==> src/rtl/fifo_param_if.sv <==
// rtl/fifo_param_if.sv - handshake bundle between a fifo_param and its user
interface fifo_param_if #(
  parameter int WIDTH = 16,
  parameter int DEPTH = 8
);
  localparam int CW = $clog2(DEPTH + 1);

  logic [WIDTH-1:0] data_in;
  logic             wr_en;
  logic             rd_en;
  logic [WIDTH-1:0] data_out;
  logic             full;
  logic             empty;
  logic             almostfull;
  logic             almostempty;
  logic             wr_ack;
  logic             overflow;
  logic             underflow;
  logic [CW-1:0]    count;

  // user side: drives requests, observes data and status
  modport master (
    output data_in, wr_en, rd_en,
    input  data_out, full, empty, almostfull, almostempty,
    input  wr_ack, overflow, underflow, count
  );

  // fifo side
  modport slave (
    input  data_in, wr_en, rd_en,
    output data_out, full, empty, almostfull, almostempty,
    output wr_ack, overflow, underflow, count
  );
endinterface

==> src/rtl/fifo_param.sv <==
// rtl/fifo_param.sv - single-clock parameterised fifo, registered or fall-through read
module fifo_param #(
  parameter int WIDTH    = 16,
  parameter int DEPTH    = 8,
  parameter int AF_LEVEL = DEPTH - 1,
  parameter int AE_LEVEL = 1,
  parameter int FWFT     = 0
) (
  input  logic         clk,
  input  logic         rst_n,
  fifo_param_if.slave  bus
);
  localparam int CW = $clog2(DEPTH + 1);
  localparam int PW = $clog2(DEPTH);

  logic [WIDTH-1:0] mem [DEPTH];
  logic [PW-1:0]    wr_ptr;
  logic [PW-1:0]    rd_ptr;
  logic [CW-1:0]    count;
  logic             full_c;
  logic             empty_c;
  logic             do_wr;
  logic             do_rd;

  // pointers wrap explicitly so DEPTH need not be a power of two
  function automatic logic [PW-1:0] next_ptr(input logic [PW-1:0] p);
    return (p == PW'(DEPTH - 1)) ? '0 : p + 1'b1;
  endfunction

  assign full_c  = (count == CW'(DEPTH));
  assign empty_c = (count == '0);
  // a full fifo still reads and an empty one still writes, so gating each side
  // only by its own flag gives the read-only / write-only collision behaviour
  assign do_wr   = bus.wr_en && !full_c;
  assign do_rd   = bus.rd_en && !empty_c;

  assign bus.count       = count;
  assign bus.full        = full_c;
  assign bus.empty       = empty_c;
  assign bus.almostfull  = (count >= CW'(AF_LEVEL)) && !full_c;
  assign bus.almostempty = (count <= CW'(AE_LEVEL)) && !empty_c;

  // pointer, occupancy and one-cycle status tracking
  always_ff @(posedge clk or negedge rst_n) begin
    if (!rst_n) begin
      wr_ptr        <= '0;
      rd_ptr        <= '0;
      count         <= '0;
      bus.wr_ack    <= 1'b0;
      bus.overflow  <= 1'b0;
      bus.underflow <= 1'b0;
    end else begin
      if (do_wr) wr_ptr <= next_ptr(wr_ptr);
      if (do_rd) rd_ptr <= next_ptr(rd_ptr);
      case ({do_wr, do_rd})
        2'b10:   count <= count + 1'b1;
        2'b01:   count <= count - 1'b1;
        default: count <= count;
      endcase
      bus.wr_ack    <= do_wr;
      bus.overflow  <= bus.wr_en && full_c;
      bus.underflow <= bus.rd_en && empty_c;
    end
  end

  // storage carries no reset; occupancy alone says which entries are valid
  always_ff @(posedge clk) begin
    if (do_wr) mem[wr_ptr] <= bus.data_in;
  end

  generate
    if (FWFT != 0) begin : g_fwft
      // head entry is visible as soon as the fifo holds anything
      assign bus.data_out = empty_c ? '0 : mem[rd_ptr];
    end else begin : g_reg
      logic [WIDTH-1:0] data_q;
      // registered read: capture the head on a performed read, hold otherwise
      always_ff @(posedge clk or negedge rst_n) begin
        if (!rst_n)     data_q <= '0;
        else if (do_rd) data_q <= mem[rd_ptr];
      end
      assign bus.data_out = data_q;
    end
  endgenerate
endmodule

==> src/flat_wrapper.sv <==
// flat-port wrapper written by rule: the top's interface ports become plain ports
module fifo_param_flat 
#(
  parameter int WIDTH    = 16,
  parameter int DEPTH    = 8,
  parameter int AF_LEVEL = DEPTH - 1,
  parameter int AE_LEVEL = 1,
  parameter int FWFT     = 0
)
  (clk, rst_n, bus_data_in, bus_wr_en, bus_rd_en, bus_data_out, bus_full, bus_empty, bus_almostfull, bus_almostempty, bus_wr_ack, bus_overflow, bus_underflow, bus_count);
  fifo_param_if #(.WIDTH(WIDTH), .DEPTH(DEPTH)) bus_i ();
  input  logic clk;
  input  logic rst_n;
  input wire logic [$bits(bus_i.data_in)-1:0] bus_data_in;
  input wire logic [$bits(bus_i.wr_en)-1:0] bus_wr_en;
  input wire logic [$bits(bus_i.rd_en)-1:0] bus_rd_en;
  output wire logic [$bits(bus_i.data_out)-1:0] bus_data_out;
  output wire logic [$bits(bus_i.full)-1:0] bus_full;
  output wire logic [$bits(bus_i.empty)-1:0] bus_empty;
  output wire logic [$bits(bus_i.almostfull)-1:0] bus_almostfull;
  output wire logic [$bits(bus_i.almostempty)-1:0] bus_almostempty;
  output wire logic [$bits(bus_i.wr_ack)-1:0] bus_wr_ack;
  output wire logic [$bits(bus_i.overflow)-1:0] bus_overflow;
  output wire logic [$bits(bus_i.underflow)-1:0] bus_underflow;
  output wire logic [$bits(bus_i.count)-1:0] bus_count;
  assign bus_i.data_in = bus_data_in;
  assign bus_i.wr_en = bus_wr_en;
  assign bus_i.rd_en = bus_rd_en;
  assign bus_data_out = bus_i.data_out;
  assign bus_full = bus_i.full;
  assign bus_empty = bus_i.empty;
  assign bus_almostfull = bus_i.almostfull;
  assign bus_almostempty = bus_i.almostempty;
  assign bus_wr_ack = bus_i.wr_ack;
  assign bus_overflow = bus_i.overflow;
  assign bus_underflow = bus_i.underflow;
  assign bus_count = bus_i.count;
  fifo_param #(.WIDTH(WIDTH), .DEPTH(DEPTH), .AF_LEVEL(AF_LEVEL), .AE_LEVEL(AE_LEVEL), .FWFT(FWFT)) u_core (.clk(clk), .rst_n(rst_n), .bus(bus_i));
endmodule
==> config.mk <==
export PLATFORM = asap7
export DESIGN_NAME = fifo_param_flat
export DESIGN_NICKNAME = d
export VERILOG_FILES = /design/src/rtl/fifo_param_if.sv /design/src/rtl/fifo_param.sv /design/src/flat_wrapper.sv
export SDC_FILE = /design/constraint.sdc
export NUM_CORES = 1
export LEC_CHECK = 0
export BUFFER_PORTS_ARGS = -buffer_cell BUFx4_ASAP7_75t_R
export CAP_MARGIN = 10
export CORE_ASPECT_RATIO = 2
export CORE_MARGIN = 0.5
export CORE_UTILIZATION = 61
export CORNER = WC
export DETAILED_ROUTE_END_ITERATION = 8
export PLACE_DENSITY = 0.8
export SLEW_MARGIN = 20
export SYNTH_ARGS = -nofsm -noshare
export SYNTH_HDL_FRONTEND = slang
export SYNTH_SLANG_ARGS = --single-unit
==> constraint.sdc <==
# times in ps, capacitances in fF
create_clock -name clk -period 480 [get_ports clk]
set_clock_uncertainty 15 [all_clocks]
set_input_delay 72 -clock clk [delete_from_list [all_inputs] [get_ports clk]]
set_output_delay 72 -clock clk [all_outputs]
set_load 5 [all_outputs]
==> summary.txt <==
Timing
  – Endpoints failing setup: 0
  – Smallest hold slack: approximately 3.5 ps
  – Fin. Hold Viols: 0
  – Setup ws final: slightly above 8 ps
  – Final sum of negative setup slack: 0 ps
  – Slew HR: 0.371
  – Worst Max-Slew Pin Slew: approximately 200 ps
  – Maximum operating frequency: between 2000 and 2500 MHz
  – Fin crit share: 0.983
  – Min Clock Period, post-route: approximately 470 ps
  – Pins over their slew limit: 0

Synth
  – Count of cell types in the netlist: 31
  – Sequential-to-total area share from yosys stat: 0.426
  – Avg Synthesized Cell Area: 0.127 um^2
  – Cells after Synth: 893
  – Post-synthesis instance area: roughly 110 um^2
  – Warnings, synthesis: 1
  – Yosys reg bits: approximately 160

Detailed routing
  – Remaining design rule violation count: 0
  – Routed length on M2: 805 um
  – Drt wl/cell: ~2.1 um
  – Detail Route Antenna Nets: 0
  – Vias after detailed routing: between 8,000 and 9,000
  – WL M3: 1260 um
  – M4 routed wirelength: roughly 200 um
  – DR vias/cell: ~7.2
  – Total wirelength of the detailed-routed design: ~2300 um
  – Number of DRC markers after the initial detailed-route iteration: between 150 and 200
  – Uppermost layer routed: M6
  – First-pass iteration count of the detailed router: 4

Worst setup path
  – Type of element capturing the critical path: output pin
  – Highest fanout seen on the critical path: 5
  – Worst reg2reg startpoint: u_core.bus.count[1]
  – Critical path endpoint: bus_almostfull
  – Register-to-Register Setup Slack: between 20 and 30 ps
  – Arrival time at the worst endpoint: 385 ps
  – Type of element launching the critical path: flop
  – WP data required: just under 400 ps
  – FF-to-FF End: u_core.mem[4][10]
  – Worst Setup Path Type: flop to output pin
  – Number of cell instances on the worst register-to-register path: 7
  – Crit. Startpoint: u_core.bus.count[2]

Layout
  – Count of non-filler cells in the finished layout: 1,121
  – Filler cell count: 958
  – Layout-stage area growth over the synthesis result: 12.8%
  – Final design area excluding fillers: roughly 130 um^2
  – Antenna Cells: 0
  – Number of nets in the finished design: between 900 and 1,000
  – Share of post-route cells with drive strength above 1: 0.285

Placed design
  – Dpl cell area: around 120 um^2
  – Post-placement setup slack: between 40 and 50 ps
  – Total half-perimeter wirelength after legalization and detailed placement: roughly 1500 um
  – Quantity of I/O buffers inserted on ports: 46
  – DP Cell Count: 1,070
  – Gpl congestion: between 0.5 and 0.6

Power and ir drop
  – Power per cell area: 14,300 nW/um^2
  – Static leakage: 1.40 uW
  – Maximum resistive drop on vdd: 0.00509 V

Status
  – Result of the run: completed

Die
  – Die X: ~11 um
  – Initial standard-cell utilization of the core: 0.619
  – Row count: about 70
  – Die ar.: ~220 um^2
  – Count of pins on the block boundary: between 40 and 50
  – Core Footprint: between 150 and 200 um^2
  – Die extent in y: ~20 um

CTS
  – TritonCTS Sinks: between 150 and 200
  – Register clock-pin slew on the reported worst setup and hold paths: 25 ps
  – Max clock buf depth: 2
  – Clock latency on the worst-skew pair: about 130 ps
  – TritonCTS Buffers: 17
  – Clock Tree Root: BUFx4
  – TritonCTS clock tree: done
  – H-tree levels: 4

GRT
  – Largest net degree at the start of global routing: 67
  – Overall routing resource usage: 0.132
  – Vias in the first global route: around 7,300
  – Congestion Overflow GR: 0
  – Wire length of the first global-routing pass: roughly 3600 um

Hold path
  – Hold_sp: bus_data_in[0]
  – Class of the most critical hold timing path: input pin to flop

Job
  – Max_cap viols: 0
layout make-up:
class                           instances  area, um^2  area share
Multi-Input combinational cell        506        51.7       0.404
Sequential cell                       157        48.3       0.378
Timing Repair Buffer                  103        9.56      0.0748
Inverter                              152        6.72      0.0525
Clock buffer                           24        5.21      0.0407
Tap cell                              142        4.14      0.0324
Tie cell                               29        1.27     0.00992
Clock inverter                          8       0.962     0.00752
cells in the mapped netlist:
cell / instances / area [um^2]
AO21x2: 2 / 0.204
OR3x1: 8 / 0.700
BUFx2: 51 / 3.72
XNOR2x1: 1 / 0.175
AND3x1: 2 / 0.175
OA21x2: 67 / 6.84
NOR2x1: 35 / 3.06
OR4x1: 67 / 6.84
NAND2x1: 56 / 4.90
BUFx6f: 9 / 1.31
OR2x2: 2 / 0.175
OA211x2: 33 / 3.85
DFFASRHQNx1: 29 / 11.0
TIEHIx1: 1 / 0.0437
INVx3: 1 / 0.0729
AOI21x1: 4 / 0.467
OAI21x1: 5 / 0.583
BUFx4f: 3 / 0.350
INVx2: 1 / 0.0583
XNOR2x2: 5 / 0.802
INVx1: 150 / 6.56
AO21x1: 123 / 10.8
AO31x2: 1 / 0.233
XOR2x2: 1 / 0.160
DFFHQNx1: 128 / 37.3
BUFx3: 14 / 1.22
AND2x4: 1 / 0.146
AND4x1: 65 / 6.63
AND2x2: 8 / 0.700
OA31x2: 16 / 3.50
AND3x4: 4 / 0.816
stage by stage:
stage                     utilization  power (uW)
after floorplan                     -        1390
final                           0.698        1830
after global placement          0.656        1500
after detailed placement        0.656        1510
after global routing            0.698        1880
after CTS                       0.694        1820
how the worst min path moves through the flow:
stage,slack (ps),to,depth (start not counted)
after global placement,62,u_core.mem[6][11],1
after global routing,0.2,u_core.mem[0][8],3
after detailed placement,64,u_core.mem[6][11],1
after CTS,0.5,u_core.mem[1][5],3
final,3,u_core.mem[3][0],3
after floorplan,29,u_core.bus.count[0],0
worst max-delay path: stages (launching register included):
cell	delay, ps
DFFASRHQNx1	98
BUFx3	43
OA21x2	39
NOR2x1	17
AO21x1	28
BUFx4f	33
repair_timing:
item,4_1_cts,5_1_grt
setup buffers,3,6
resized for setup,2,5
hold buffers,6,4
setup endpoints to repair,3,3
endpoints found under the hold margin,33,7
power by group:
group / internal, uW / leakage, uW / switching (uW)
combinational: 407 / 0.808 / 446
clock: 187 / 0.121 / 122
sequential: 586 / 0.467 / 83.2
total: 1180 / 1.40 / 652
cell usage in the layout (no fill, tap or decap), types with 35 or more instances in the layout:
| master | n |
|---|---|
| BUFx2 | 39 |
| AND4x1 | 64 |
| OR4x1 | 67 |
| DFFHQNx1 | 128 |
| NOR2x1 | 35 |
| AO21x1 | 123 |
| BUFx4 | 46 |
| INVx1 | 149 |
| OA21x2 | 67 |
| NAND2x1 | 56 |
cells by family (layout without fill, tap and decap cells):
| family | count (synthesis) | count (layout) | share of synthesized area |
|---|---|---|---|
| AOI/OAI and AO/OA | 251 | 251 | 0.233 |
| xor gates and xnor gates | 7 | 7 | 0.0100 |
| buffers and inverters | 229 | 287 | 0.117 |
| DFF | 157 | 157 | 0.426 |
| other | 1 | 29 | 0.000386 |
| and+or+nand+nor | 248 | 248 | 0.213 |
state kept, by name, indices dropped and copies added (netlist names):
signal	flops
u_core.bus.wr_ack	1
u_core.rd_ptr	3
u_core.bus.count	4
u_core.bus.underflow	1
u_core.mem	128
u_core.bus.data_out	16
u_core.wr_ptr	3
u_core.bus.overflow	1
per-layer routing:
metal  vias up  global-route usage
M7           -                   0
M6           0                   0
M5           2              0.0350
M4          57              0.0233
M3         481               0.284
M2        4409               0.296
M1        3154                   -
(Power assumes the default switching activity.)
